**config.mk**
```make
export PLATFORM = asap7
export DESIGN_NAME = spike_integrator
export DESIGN_NICKNAME = d
export VERILOG_FILES = /design/src/rtl/spike_integrator_pkg.sv /design/src/rtl/spike_integrator_synapse_sum.sv /design/src/rtl/spike_integrator.sv
export SDC_FILE = /design/constraint.sdc
export NUM_CORES = 1
export LEC_CHECK = 0
export BUFFER_PORTS_ARGS = -buffer_cell BUFx4_ASAP7_75t_R
export CELL_PAD_IN_SITES_DETAIL_PLACEMENT = 0
export CELL_PAD_IN_SITES_GLOBAL_PLACEMENT = 1
export CORE_AREA = 1 1 7.3 9
export CORNER = TC
export DETAILED_ROUTE_END_ITERATION = 12
export DIE_AREA = 0 0 8.3 10
export PLACE_DENSITY_LB_ADDON = 0.1
export SKIP_CTS_REPAIR_TIMING = 1
export SLEW_MARGIN = 20
export SYNTH_ARGS = -nofsm -noshare
export SYNTH_HDL_FRONTEND = slang
export SYNTH_SLANG_ARGS = --single-unit
```
**constraint.sdc**
```tcl
# times in ps, capacitances in fF
create_clock -name clk -period 1460 [get_ports clk]
set_input_delay 292 -clock clk [delete_from_list [all_inputs] [get_ports clk]]
set_output_delay 292 -clock clk [all_outputs]
set_load 2 [all_outputs]
```
**src/rtl/spike_integrator_pkg.sv**
```systemverilog
// Shared neuron definitions: state encoding, membrane width derivation and
// saturation bounds, plus the widths spike_generator builds its ports from.
package spike_integrator_pkg;

  typedef enum logic {
    ST_INTEGRATE = 1'b0,
    ST_REFRACT   = 1'b1
  } neuron_state_t;

  localparam int DEFAULT_N_STAGE = 2;
  localparam int LEAK_SHIFT_W    = 3;
  localparam int REFRAC_W        = 4;

  // Membrane potential width for a given stage count.
  function automatic int membrane_width(input int n_stage);
    return n_stage + 2;
  endfunction

  // Largest value representable in a w-bit two's complement membrane.
  function automatic int sat_max(input int w);
    return (1 << (w - 1)) - 1;
  endfunction

  // Smallest value representable in a w-bit two's complement membrane.
  function automatic int sat_min(input int w);
    return -(1 << (w - 1));
  endfunction

  // spike_generator sizes its u port with membrane_width(), so the
  // integrator's u connects to it with no width adaptation.
  localparam int GEN_U_W = membrane_width(DEFAULT_N_STAGE);

endpackage

```
**src/rtl/spike_integrator_synapse_sum.sv**
```systemverilog
// Combinational weighted adder: sums the weights of every synapse that spiked,
// sign-extended to a width wide enough that no partial sum can overflow.
module synapse_sum
  import spike_integrator_pkg::*;
#(
  parameter int W     = 4,
  parameter int N_IN  = 4,
  parameter int SUM_W = W + $clog2(N_IN) + 1
) (
  input  logic [N_IN-1:0]         spikes_in,
  input  logic [N_IN*W-1:0]       weights,
  output logic signed [SUM_W-1:0] sum
);

  logic signed [W-1:0] weight_i;

  // Accumulate the sign-extended weight of each active synapse.
  always_comb begin
    // NOTE: every variable written here gets a default first so no path leaves it unassigned, which would infer a latch.
    sum      = '0;
    weight_i = '0;
    for (int i = 0; i < N_IN; i++) begin
      weight_i = weights[i*W +: W];
      if (spikes_in[i]) begin
        sum = sum + SUM_W'(weight_i);
      end
    end
  end

endmodule

```
**src/rtl/spike_integrator.sv**
```systemverilog
// Leaky integrate-and-fire membrane: integrates weighted input spikes with an
// arithmetic-shift leak and saturation, then holds at zero for a programmable
// refractory period after each fire.
module spike_integrator
  import spike_integrator_pkg::*;
#(
  parameter  int N_STAGE = DEFAULT_N_STAGE,
  parameter  int N_IN    = 4,
  localparam int W       = membrane_width(N_STAGE)
) (
  input  logic                    clk,
  input  logic                    rst,
  input  logic                    en,
  input  logic [N_IN-1:0]         spikes_in,
  input  logic [N_IN*W-1:0]       weights,
  input  logic [LEAK_SHIFT_W-1:0] leak_shift,
  input  logic [REFRAC_W-1:0]     refrac_len,
  input  logic                    is_spike,
  output logic signed [W-1:0]     u,
  output logic                    refractory
);

  localparam int SUM_W = W + $clog2(N_IN) + 1;
  localparam logic signed [SUM_W-1:0] SAT_HI = SUM_W'(sat_max(W));
  localparam logic signed [SUM_W-1:0] SAT_LO = SUM_W'(sat_min(W));

  neuron_state_t         state_q, state_n;
  logic [REFRAC_W-1:0]   count_q, count_n;
  logic signed [W-1:0]   u_q, u_n;

  logic signed [SUM_W-1:0] syn_sum;
  logic signed [W-1:0]     leak;
  logic signed [SUM_W-1:0] pre_sat;
  logic signed [W-1:0]     u_sat;

  synapse_sum #(
    .W    (W),
    .N_IN (N_IN),
    .SUM_W(SUM_W)
  ) u_synapse_sum (
    .spikes_in(spikes_in),
    .weights  (weights),
    .sum      (syn_sum)
  );

  // Leak, integration and clamp to the membrane range.
  always_comb begin
    leak = '0;
    if (leak_shift != '0) begin
      leak = u_q >>> leak_shift;
    end
    pre_sat = SUM_W'(u_q) - SUM_W'(leak) + syn_sum;
    if (pre_sat > SAT_HI) begin
      u_sat = SAT_HI[W-1:0];
    end else if (pre_sat < SAT_LO) begin
      u_sat = SAT_LO[W-1:0];
    end else begin
      u_sat = pre_sat[W-1:0];
    end
  end

  // Next-state logic: fire entry, refractory countdown, and stall when disabled.
  always_comb begin
    state_n = state_q;
    count_n = count_q;
    u_n     = u_q;
    if (en) begin
      unique case (state_q)
        ST_INTEGRATE: begin
          if (is_spike) begin
            // Fire: incoming spikes this cycle are dropped; refrac_len is
            // captured only here.
            u_n     = '0;
            count_n = refrac_len;
            state_n = (refrac_len != '0) ? ST_REFRACT : ST_INTEGRATE;
          end else begin
            u_n = u_sat;
          end
        end
        ST_REFRACT: begin
          u_n     = '0;
          count_n = count_q - 1'b1;
          if (count_q <= REFRAC_W'(1)) begin
            state_n = ST_INTEGRATE;
          end
        end
        default: begin
          state_n = ST_INTEGRATE;
        end
      endcase
    end
  end

  // State, counter and membrane registers with synchronous reset.
  always_ff @(posedge clk) begin
    // NOTE: sequential state uses non-blocking assignments so every register samples pre-edge values.
    if (rst) begin
      state_q <= ST_INTEGRATE;
      count_q <= '0;
      u_q     <= '0;
    end else begin
      state_q <= state_n;
      count_q <= count_n;
      u_q     <= u_n;
    end
  end

  assign u          = u_q;
  assign refractory = (state_q == ST_REFRACT);

endmodule

```
==> qor.yml, run 1 <==
logic_synthesis:
  yosys.area.top_type: "FAx1"
  yosys_warnings: 1
  syn_avg_cell_area_um2: 0.113
  synth_area_leaders: "FAx1, DFFHQNx1, XNOR2x2"
  netlist_area_um2: 19.6
  synth-seq-cells: 9
  synth_seq_area_share: 0.134
  syn_inst: 173
  syn-num-nets: 220
  ys.flop_type: "DFFHQNx1"
  synth_top_area_share: 0.167
  yosysMostFrequentCell: "INVx1"
  ys_async_sr_fraction: 0
  synth_cell_types: 33
  netlist_top_cells_count: "INVx1, FAx1, AO21x1, OA21x2, NAND2x1"
setup_path:
  crit_slowest_cell: "FAx1"
  crit_required_ps: 1494
  worstPathCellList: "BUFx4 -> AND3x1 -> FAx1 -> OA21x2 -> FAx1 -> NOR2x1 -> AO21x1 -> FAx1 -> INVx1 -> FAx1 -> NAND2x1 -> OA21x2 -> FAx1 -> INVx1 -> FAx1 -> FAx1 -> FAx1 -> AND2x2 -> OR3x1 -> OA211x2 -> AO21x1 -> AO22x2"
  cp_common_cell: "FAx1"
  crit_type: "in -> reg"
  cp_max_fo: 6
  max_stage_delay_ps: 64
  cp_data_arrival_time_ps: 1028
  start_kind: "input port"
  end_kind: "flip-flop"
route:
  vias: 1494
  first_iter_violations: 47
  drc: 0
  dr.pass1.iters: 3
  ant_nets: 0
  viasPerCell: 5.64
  wl_per_cell_um: 1.36
  finalWirelength_um: 361
sta:
  finalCritPeriodShare: 0.681
  hold_slack_ps: 72.8
  setup-violations-final: 0
  final_hold_viol_count: 0
  timing.fmax_mhz: 1010
  finClkSkew_ps: 2.33
  min_period_ps: 994
  tightestPinTransition_ps: 83.2
  grt_setup_unrepaired: "false"
  drv_slew: 0
  slew_headroom: 0.740
  final.setup.tns_ps: 0
worst_hold_path:
  hold_class: "reg -> reg"
global_routing:
  grt_use_total: 0.0590
  grt_pass1_vias: 1594
  grt_overflow: 0
  grt_first_pass_wirelength_um: 642
  grt_start_max_net_pins: 11
layout:
  seq_area_um2: 2.62
  fill_cells: 300
  area_growth_pct: 25.7
  final_area_um2: 24.6
  multi_input_area_um2: 15.0
  antenna_cells: 0
  drive_gt1_frac: 0.435
  finalNetCount: 255
  instances_no_fill: 265
clock_tree:
  cts-buffers-inserted: 3
  clock_path_buffers: 2
  clk_pin_slew_ps: 17
  clkSinkCount: 9
  cts_tree: "built"
  clk_latency_ps: 38
  htreeDepth: 1
  ctsRootBufferMaster: "BUFx2"
floorplanning:
  die_area_um2: 83.0
  start_util: 0.399
  die_y_um: 10
  ios: 36
  fp-row-count: 29
  core_area_um2: 49.0
  die_w_um: 8.30
placement:
  gp_congestion: 0.537
  placedCellCount: 261
  post_dp_cell_area_um2: 24.3
  portBuffers: 35
  dpl.hpwl_um: 330
pwr:
  power_density_mw_per_mm2: 2360
  max-vdd-ir-drop_uv: 442
  p_leak_nw: 19.1
flow_run:
  max-cap-violations: 0
outcome:
  status: "complete, no violations"
final timing paths:
path           startpoint         end  slack [ps]  depth (start not counted)
max          spikes_in[0]        u[0]         466                         22
min            count_q[0]  count_q[0]          73                          1
max reg2reg          u[3]        u[0]         930                         15
min reg2reg    count_q[0]  count_q[0]          73                          1
registers in the layout, indices dropped and copies added, names as in the netlist:
| register | count |
|---|---|
| u | 4 |
| count_q | 4 |
| refractory | 1 |
cell families after synthesis:
| logic type | Yosys count | synth area share |
|---|---|---|
| compound gates | 49 | 0.269 |
| simple gates | 49 | 0.228 |
| buf+inv | 37 | 0.0984 |
| fa+ha+maj | 19 | 0.188 |
| xor+xnor | 10 | 0.0820 |
| flops | 9 | 0.134 |
routing by layer:
metal,global-route usage,vias up,wire length (um)
M6,0,0,0
M5,0.0240,0,17
M7,0,-,0
M2,0.116,810,124
M4,0.0137,18,23
M3,0.131,65,195
M1,-,601,-
per-stage QoR:
| step | setup WS, ps | util | power, mW |
|---|---|---|---|
| 2_1_floorplan | 471 | - | 0.0463 |
| 3_3_place_gp | 442 | 0.495 | 0.0524 |
| 3_5_place_dp | 423 | 0.495 | 0.0531 |
| 4_1_cts | 462 | 0.501 | 0.0584 |
| 5_1_grt | 430 | 0.501 | 0.0611 |
| 6_report | 466 | 0.501 | 0.0580 |
final cells by class:
type | instances | share of cell area
flip-flops and latches | 9 | 0.107
repair buffers | 35 | 0.145
clock buffers | 4 | 0.0119
inverters | 32 | 0.0569
multi-input cells | 127 | 0.610
well taps | 58 | 0.0688
worst max-delay path: cells and delay by family:
| kind | cells | cell delay [ps] |
|---|---|---|
| compound gates | 6 | 182 |
| fa+ha+maj | 8 | 351 |
| buf+inv | 3 | 64 |
| simple gates | 5 | 136 |
placed cells by master, fill, tap and decap left out, types with 4 or more instances in the layout:
cell type and count:
AND2x2 10, AND3x1 6, AO21x1 14, BUFx2 4, BUFx4 35, DFFHQNx1 9, FAx1 16, INVx1 32
NAND2x1 12, NOR2x1 9, OA211x2 5, OA21x2 14, OAI21x1 4, XNOR2x2 9
where the power goes:
part | internal, mW | total, mW | leakage, nW | switching (mW)
Combinational | 0.0221 | 0.0424 | 16.8 | 0.0203
Sequential | 0.00900 | 0.0103 | 2.01 | 0.00133
Clock | 0.00277 | 0.00528 | 0.273 | 0.00251
(Power assumes the default switching activity.)
==> inputs of run 2 (changes only) <==
--- a/config.mk
+++ b/config.mk
@@ -8,10 +8,10 @@
 export BUFFER_PORTS_ARGS = -buffer_cell BUFx4_ASAP7_75t_R
 export CELL_PAD_IN_SITES_DETAIL_PLACEMENT = 0
 export CELL_PAD_IN_SITES_GLOBAL_PLACEMENT = 1
-export CORE_AREA = 1 1 7.3 9
+export CORE_AREA = 1 1 7.3 9.1
 export CORNER = TC
 export DETAILED_ROUTE_END_ITERATION = 12
-export DIE_AREA = 0 0 8.3 10
+export DIE_AREA = 0 0 8.3 10.1
 export PLACE_DENSITY_LB_ADDON = 0.1
 export SKIP_CTS_REPAIR_TIMING = 1
 export SLEW_MARGIN = 20
==> constraint.sdc (replaced) <==
# times in ps, capacitances in fF
create_clock -name clk -period 960 [get_ports clk]
set_input_delay 192 -clock clk [delete_from_list [all_inputs] [get_ports clk]]
set_output_delay 192 -clock clk [all_outputs]
set_load 2 [all_outputs]
==> qor.yml, run 2 (synthesized netlist as in run 1, its figures left out) <==
layout:
  final_cell_mix: "BUFx4, INVx1, FAx1"
  finalNetCount: 255  # unchanged
  antenna_cells: 0  # unchanged
  final_common_cell: "BUFx4"
  seq_area_um2: 2.62  # unchanged
  multi_input_area_um2: 15.0  # unchanged
  area_growth_pct: 25.7  # unchanged
  fill_cells: 310  # +3.3%
  drive_gt1_frac: 0.435  # unchanged
  final_area_um2: 24.6  # unchanged
flow_run:
  max-cap-violations: 0  # unchanged
setup_path:
  crit_buf_inv: 3  # unchanged
  end_kind: "flip-flop"
  worstPathCellList: "BUFx4 -> AND3x1 -> FAx1 -> OA21x2 -> FAx1 -> NOR2x1 -> AO21x1 -> FAx1 -> INVx1 -> FAx1 -> NAND2x1 -> OA21x2 -> FAx1 -> INVx1 -> FAx1 -> FAx1 -> FAx1 -> AND2x2 -> OR3x1 -> OA211x2 -> AO21x1 -> AO22x2"
  start_kind: "input port"
  crit_slowest_cell: "FAx1"
  crit_type: "in -> reg"
  crit_required_ps: 994  # -501 ps
  cp_top_family: "adder cells"
  cp_common_cell: "FAx1"
  max_stage_delay_ps: 63  # about the same
  cp_max_fo: 6  # unchanged
  cp_data_arrival_time_ps: 927  # -101 ps
clock_tree:
  clk_pin_slew_ps: 18  # about the same
  clock_path_buffers: 2  # unchanged
  cts-buffers-inserted: 3  # unchanged
  clkSinkCount: 9  # unchanged
  htreeDepth: 1  # unchanged
  ctsRootBufferMaster: "BUFx2"
  cts_tree: "built"
  clk_latency_ps: 39  # about the same
sta:
  setup-violations-final: 0  # unchanged
  final_hold_viol_count: 0  # unchanged
  tightestPinTransition_ps: 81.9  # -1.27 ps
  timing.fmax_mhz: 1120
  slew_headroom: 0.744  # +0.00396
  min_period_ps: 893
  finClkSkew_ps: 2.23  # -0.101 ps
  finalCritPeriodShare: 0.931
  drv_slew: 0  # unchanged
  grt_setup_unrepaired: "false"
  final.setup.tns_ps: 0  # unchanged
  hold_slack_ps: 72.2  # -0.594 ps
pwr:
  p_int_mw: 0.0515  # +52%
  power.clock.fraction: 0.091  # about the same
  p_sw_mw: 0.0362  # +50%
  netSwitchingFraction: 0.413  # -0.00269
  total_power_mw: 0.0877  # +51%
  power_density_mw_per_mm2: 3570  # +51%
  max-vdd-ir-drop_uv: 875  # +98%
  p_leak_nw: 19.1  # unchanged
  combPwrFrac: 0.730  # about the same
  p_seq_frac: 0.179  # about the same
global_routing:
  grt_start_max_net_pins: 11  # unchanged
  grt_first_pass_wirelength_um: 619  # -3.6%
  grt_use_total: 0.0564  # -0.00263
  grt_overflow: 0  # unchanged
  grt_pass1_vias: 1540  # -3.4%
route:
  ant_nets: 0  # unchanged
  m2_length_um: 127  # +2.4%
  dr_wl_m3_um: 185  # -5.1%
  drc: 0  # unchanged
  viasPerCell: 5.54  # -1.8%
  first_iter_violations: 30  # -36%
  finalWirelength_um: 354  # -1.9%
  wl_per_cell_um: 1.34  # -1.9%
  wl_m4_um: 23  # unchanged
  dr.pass1.iters: 2  # -1
  dr.max_layer_used: "M5"
  vias: 1467  # -1.8%
floorplanning:
  fp-row-count: 29  # unchanged
  start_util: 0.399  # unchanged
  die_y_um: 10.1  # +1.0%
  core_area_um2: 49.0  # unchanged
  ios: 36  # unchanged
  die_area_um2: 83.8  # +1.0%
  die_w_um: 8.30  # unchanged
placement:
  gp_congestion: 0.541  # +0.73%
  post_dp_cell_area_um2: 24.3  # unchanged
  dpl.hpwl_um: 328  # -0.76%
  portBuffers: 35  # unchanged
worst_hold_path:
  hold_class: "reg -> reg"
outcome:
  status: "complete, no violations"
==> run 2: cell counts in the layout (fill, tap and decap cells not counted) <==
No cell type changed its count.
==> run 2: metrics by stage <==
step | utilization | worst slack (ps) | cells
floorplan | - | 70.8 | 173
global placement | 0.495 | 40.7 | 261
detailed placement | 0.495 | 22.9 | 261
CTS | 0.501 | 61.9 | 265
global route | 0.501 | 31.8 | 265
finish | 0.501 | 66.6 | 265
==> run 2: worst reg2reg max path, delay by kind of cell (launching register included) <==
kind            cells  stage delay, ps
compound gates      5             151
xor+xnor            1              35
fa+ha+maj           4             147
buf+inv             2              41
flops               1              74
simple gates        3              74
==> run 2: layout make-up <==
class,instances,area share
Multi-Input combinational cell,127,0.610
Clock buffer,4,0.0119
Timing Repair Buffer,35,0.145
Inverter,32,0.0569
Sequential cell,9,0.107
Tap cell,58,0.0688
==> run 2: per-layer routing <==
| layer | global-route usage | up-vias |
|---|---|---|
| M4 | 0.0155 | 20 |
| M2 | 0.111 | 781 |
| M1 | - | 600 |
| M6 | 0 | 0 |
| M5 | 0.0255 | 0 |
| M3 | 0.121 | 66 |
| M7 | 0 | - |
==> run 2: power by group through the flow <==
| stage | sequential, mW | combinational (mW) | clock (mW) |
|---|---|---|---|
| after global placement | 0.0162 | 0.0635 | 0 |
| final | 0.0157 | 0.0640 | 0.00800 |
| after floorplan | 0.0157 | 0.0547 | 0 |
| after detailed placement | 0.0162 | 0.0642 | 0 |
| after global routing | 0.0159 | 0.0672 | 0.00854 |
| after CTS | 0.0158 | 0.0645 | 0.00814 |
==> run 2: path summary, 6_finish.rpt <==
path,slack [ps],end,depth (start not counted),start
max,67,u[0],22,spikes_in[0]
min,72,count_q[0],1,count_q[0]
max reg2reg,433,u[0],15,u[3]
min reg2reg,72,count_q[0],1,count_q[0]
==> inputs of run 3 (changes only) <==
--- a/config.mk
+++ b/config.mk
@@ -8,10 +8,10 @@
 export BUFFER_PORTS_ARGS = -buffer_cell BUFx4_ASAP7_75t_R
 export CELL_PAD_IN_SITES_DETAIL_PLACEMENT = 0
 export CELL_PAD_IN_SITES_GLOBAL_PLACEMENT = 1
-export CORE_AREA = 1 1 7.3 9.1
+export CORE_AREA = 1 1 7.3 9
 export CORNER = TC
 export DETAILED_ROUTE_END_ITERATION = 12
-export DIE_AREA = 0 0 8.3 10.1
+export DIE_AREA = 0 0 8.3 10
 export PLACE_DENSITY_LB_ADDON = 0.1
 export SKIP_CTS_REPAIR_TIMING = 1
 export SLEW_MARGIN = 20
==> constraint.sdc (replaced) <==
# times in ps, capacitances in fF
create_clock -name clk -period 1140 [get_ports clk]
set_input_delay 228 -clock clk [delete_from_list [all_inputs] [get_ports clk]]
set_output_delay 228 -clock clk [all_outputs]
set_load 2 [all_outputs]
==> qor.yml, run 3 (synthesized netlist as in run 1, its figures left out) <==
route:
  viasPerCell: 5.55  # +0.20%
  ant_nets: 0  # unchanged
  dr.pass1.iters: 3  # +1
  finalWirelength_um: 356  # +0.56%
  first_iter_violations: 12  # -60%
  wl_per_cell_um: 1.34  # +0.56%
  vias: 1470  # +0.20%
  drc: 0  # unchanged
clock_tree:
  clkSinkCount: 9  # unchanged
  clk_pin_slew_ps: 18  # about the same
  htreeDepth: 1  # unchanged
  cts_tree: "built"
  clk_latency_ps: 38  # about the same
  cts-buffers-inserted: 3  # unchanged
  clock_path_buffers: 2  # unchanged
  ctsRootBufferMaster: "BUFx2"
setup_path:
  crit_buf_inv: 3  # unchanged
  end_kind: "flip-flop"
  crit_start: "spikes_in[0]"
  crit_required_ps: 1174  # +181 ps
  cp_data_arrival_time_ps: 955  # +28 ps
  cp_common_cell: "FAx1"
  start_kind: "input port"
  reg2reg_from: "u[3]"
  cp_max_fo: 6  # unchanged
  crit_slowest_cell: "FAx1"
  worstPathCellList: "BUFx4 -> AND3x1 -> FAx1 -> OA21x2 -> FAx1 -> NOR2x1 -> AO21x1 -> FAx1 -> INVx1 -> FAx1 -> NAND2x1 -> OA21x2 -> FAx1 -> INVx1 -> FAx1 -> FAx1 -> FAx1 -> AND2x2 -> OR3x1 -> OA211x2 -> AO21x1 -> AO22x2"
  cp_top_family: "adder cells"
  crit_type: "in -> reg"
  max_stage_delay_ps: 62  # -2 ps
layout:
  area_growth_pct: 25.7  # unchanged
  final_area_um2: 24.6  # unchanged
  finish.utilization: 0.501  # unchanged
  fill_cells: 292  # -5.8%
  drive_gt1_frac: 0.435  # unchanged
  final_common_cell: "BUFx4"
  instances_no_fill: 265  # unchanged
  antenna_cells: 0  # unchanged
  final_cell_mix: "BUFx4, INVx1, FAx1"
  finalNetCount: 255  # unchanged
floorplanning:
  die_y_um: 10  # -0.99%
  die_w_um: 8.30  # unchanged
  fp-row-count: 29  # unchanged
  core_area_um2: 49.0  # unchanged
  die_area_um2: 83.0  # -0.99%
  ios: 36  # unchanged
  start_util: 0.399  # unchanged
sta:
  grt_setup_unrepaired: "false"
  min_period_ps: 920
  drv_slew: 0  # unchanged
  setup-violations-final: 0  # unchanged
  tightestPinTransition_ps: 84.0  # +2.11 ps
  slew_headroom: 0.737  # -0.00659
  final.setup.tns_ps: 0  # unchanged
  finClkSkew_ps: 2.05  # -0.180 ps
  final_hold_viol_count: 0  # unchanged
  setup_ws_ps: 220  # +153 ps
  finalCritPeriodShare: 0.807
  timing.fmax_mhz: 1090
placement:
  gp_congestion: 0.552  # +2.1%
  place_ws_ps: 172  # +149 ps
  portBuffers: 35  # unchanged
  post_dp_cell_area_um2: 24.3  # unchanged
  dpl.hpwl_um: 325  # -0.82%
  placedCellCount: 261  # unchanged
flow_run:
  max-cap-violations: 0  # unchanged
worst_hold_path:
  hold_class: "reg -> reg"
  worstHoldStart: "count_q[0]"
global_routing:
  grt_pass1_vias: 1580  # +2.6%
  grt_overflow: 0  # unchanged
  grt_first_pass_wirelength_um: 635  # +2.6%
  grt_start_max_net_pins: 11  # unchanged
  grt_use_total: 0.0582  # +0.00184
pwr:
  power_density_mw_per_mm2: 2990  # -16%
  max-vdd-ir-drop_uv: 640  # -27%
  p_leak_nw: 19.1  # unchanged
outcome:
  status: "complete, no violations"
-- run 3: cell counts in the layout (fill, tap and decap cells not counted) --
No cell type changed its count.
-- run 3: area by class of cell --
cell class | instances | area, um2 | share of cell area
clock buffers | 4 | 0.292 | 0.0119
multi-input cells | 127 | 15.0 | 0.610
inverters | 32 | 1.40 | 0.0569
flip-flops and latches | 9 | 2.62 | 0.107
well taps | 58 | 1.69 | 0.0688
repair buffers | 35 | 3.57 | 0.145
-- run 3: routing by layer --
layer,routed length [um],part of all wire,GRT usage
M2,123,0.35,0.110
M7,0,0,0
M3,191,0.54,0.131
M5,14,0.039,0.0203
M4,26,0.073,0.0188
M6,0,0,0
-- run 3: final timing paths --
kind | to | slack, ps | depth (start not counted)
min reg2reg | count_q[0] | 74 | 1
min | count_q[0] | 74 | 1
max | u[0] | 220 | 22
max reg2reg | u[0] | 616 | 15
-- run 3: through the flow --
stage | power (mW) | hold WS (ps)
after floorplan | 0.0593 | 66.3
final | 0.0735 | 73.7
after global placement | 0.0669 | 72.0
after CTS | 0.0743 | 73.0
after global routing | 0.0771 | 77.9
after detailed placement | 0.0674 | 72.2
-- run 3: worst reg2reg max path, stage delays in order, from the launching register on --
cell and delay, ps:
DFFHQNx1 75, INVx1 25, AO32x1 35, AO21x1 26, XNOR2x2 35, NAND2x1 13, FAx1 21, INVx1 17
FAx1 30, FAx1 32, FAx1 62, AND2x2 32, OR3x1 28, OA211x2 40, AO21x1 23, AO22x2 26
-- run 3: where the power goes --
part,switching [mW],total [mW],internal (mW)
sequential,0.00175,0.0133,0.0115
combinational,0.0251,0.0534,0.0283
clock,0.00324,0.00679,0.00354
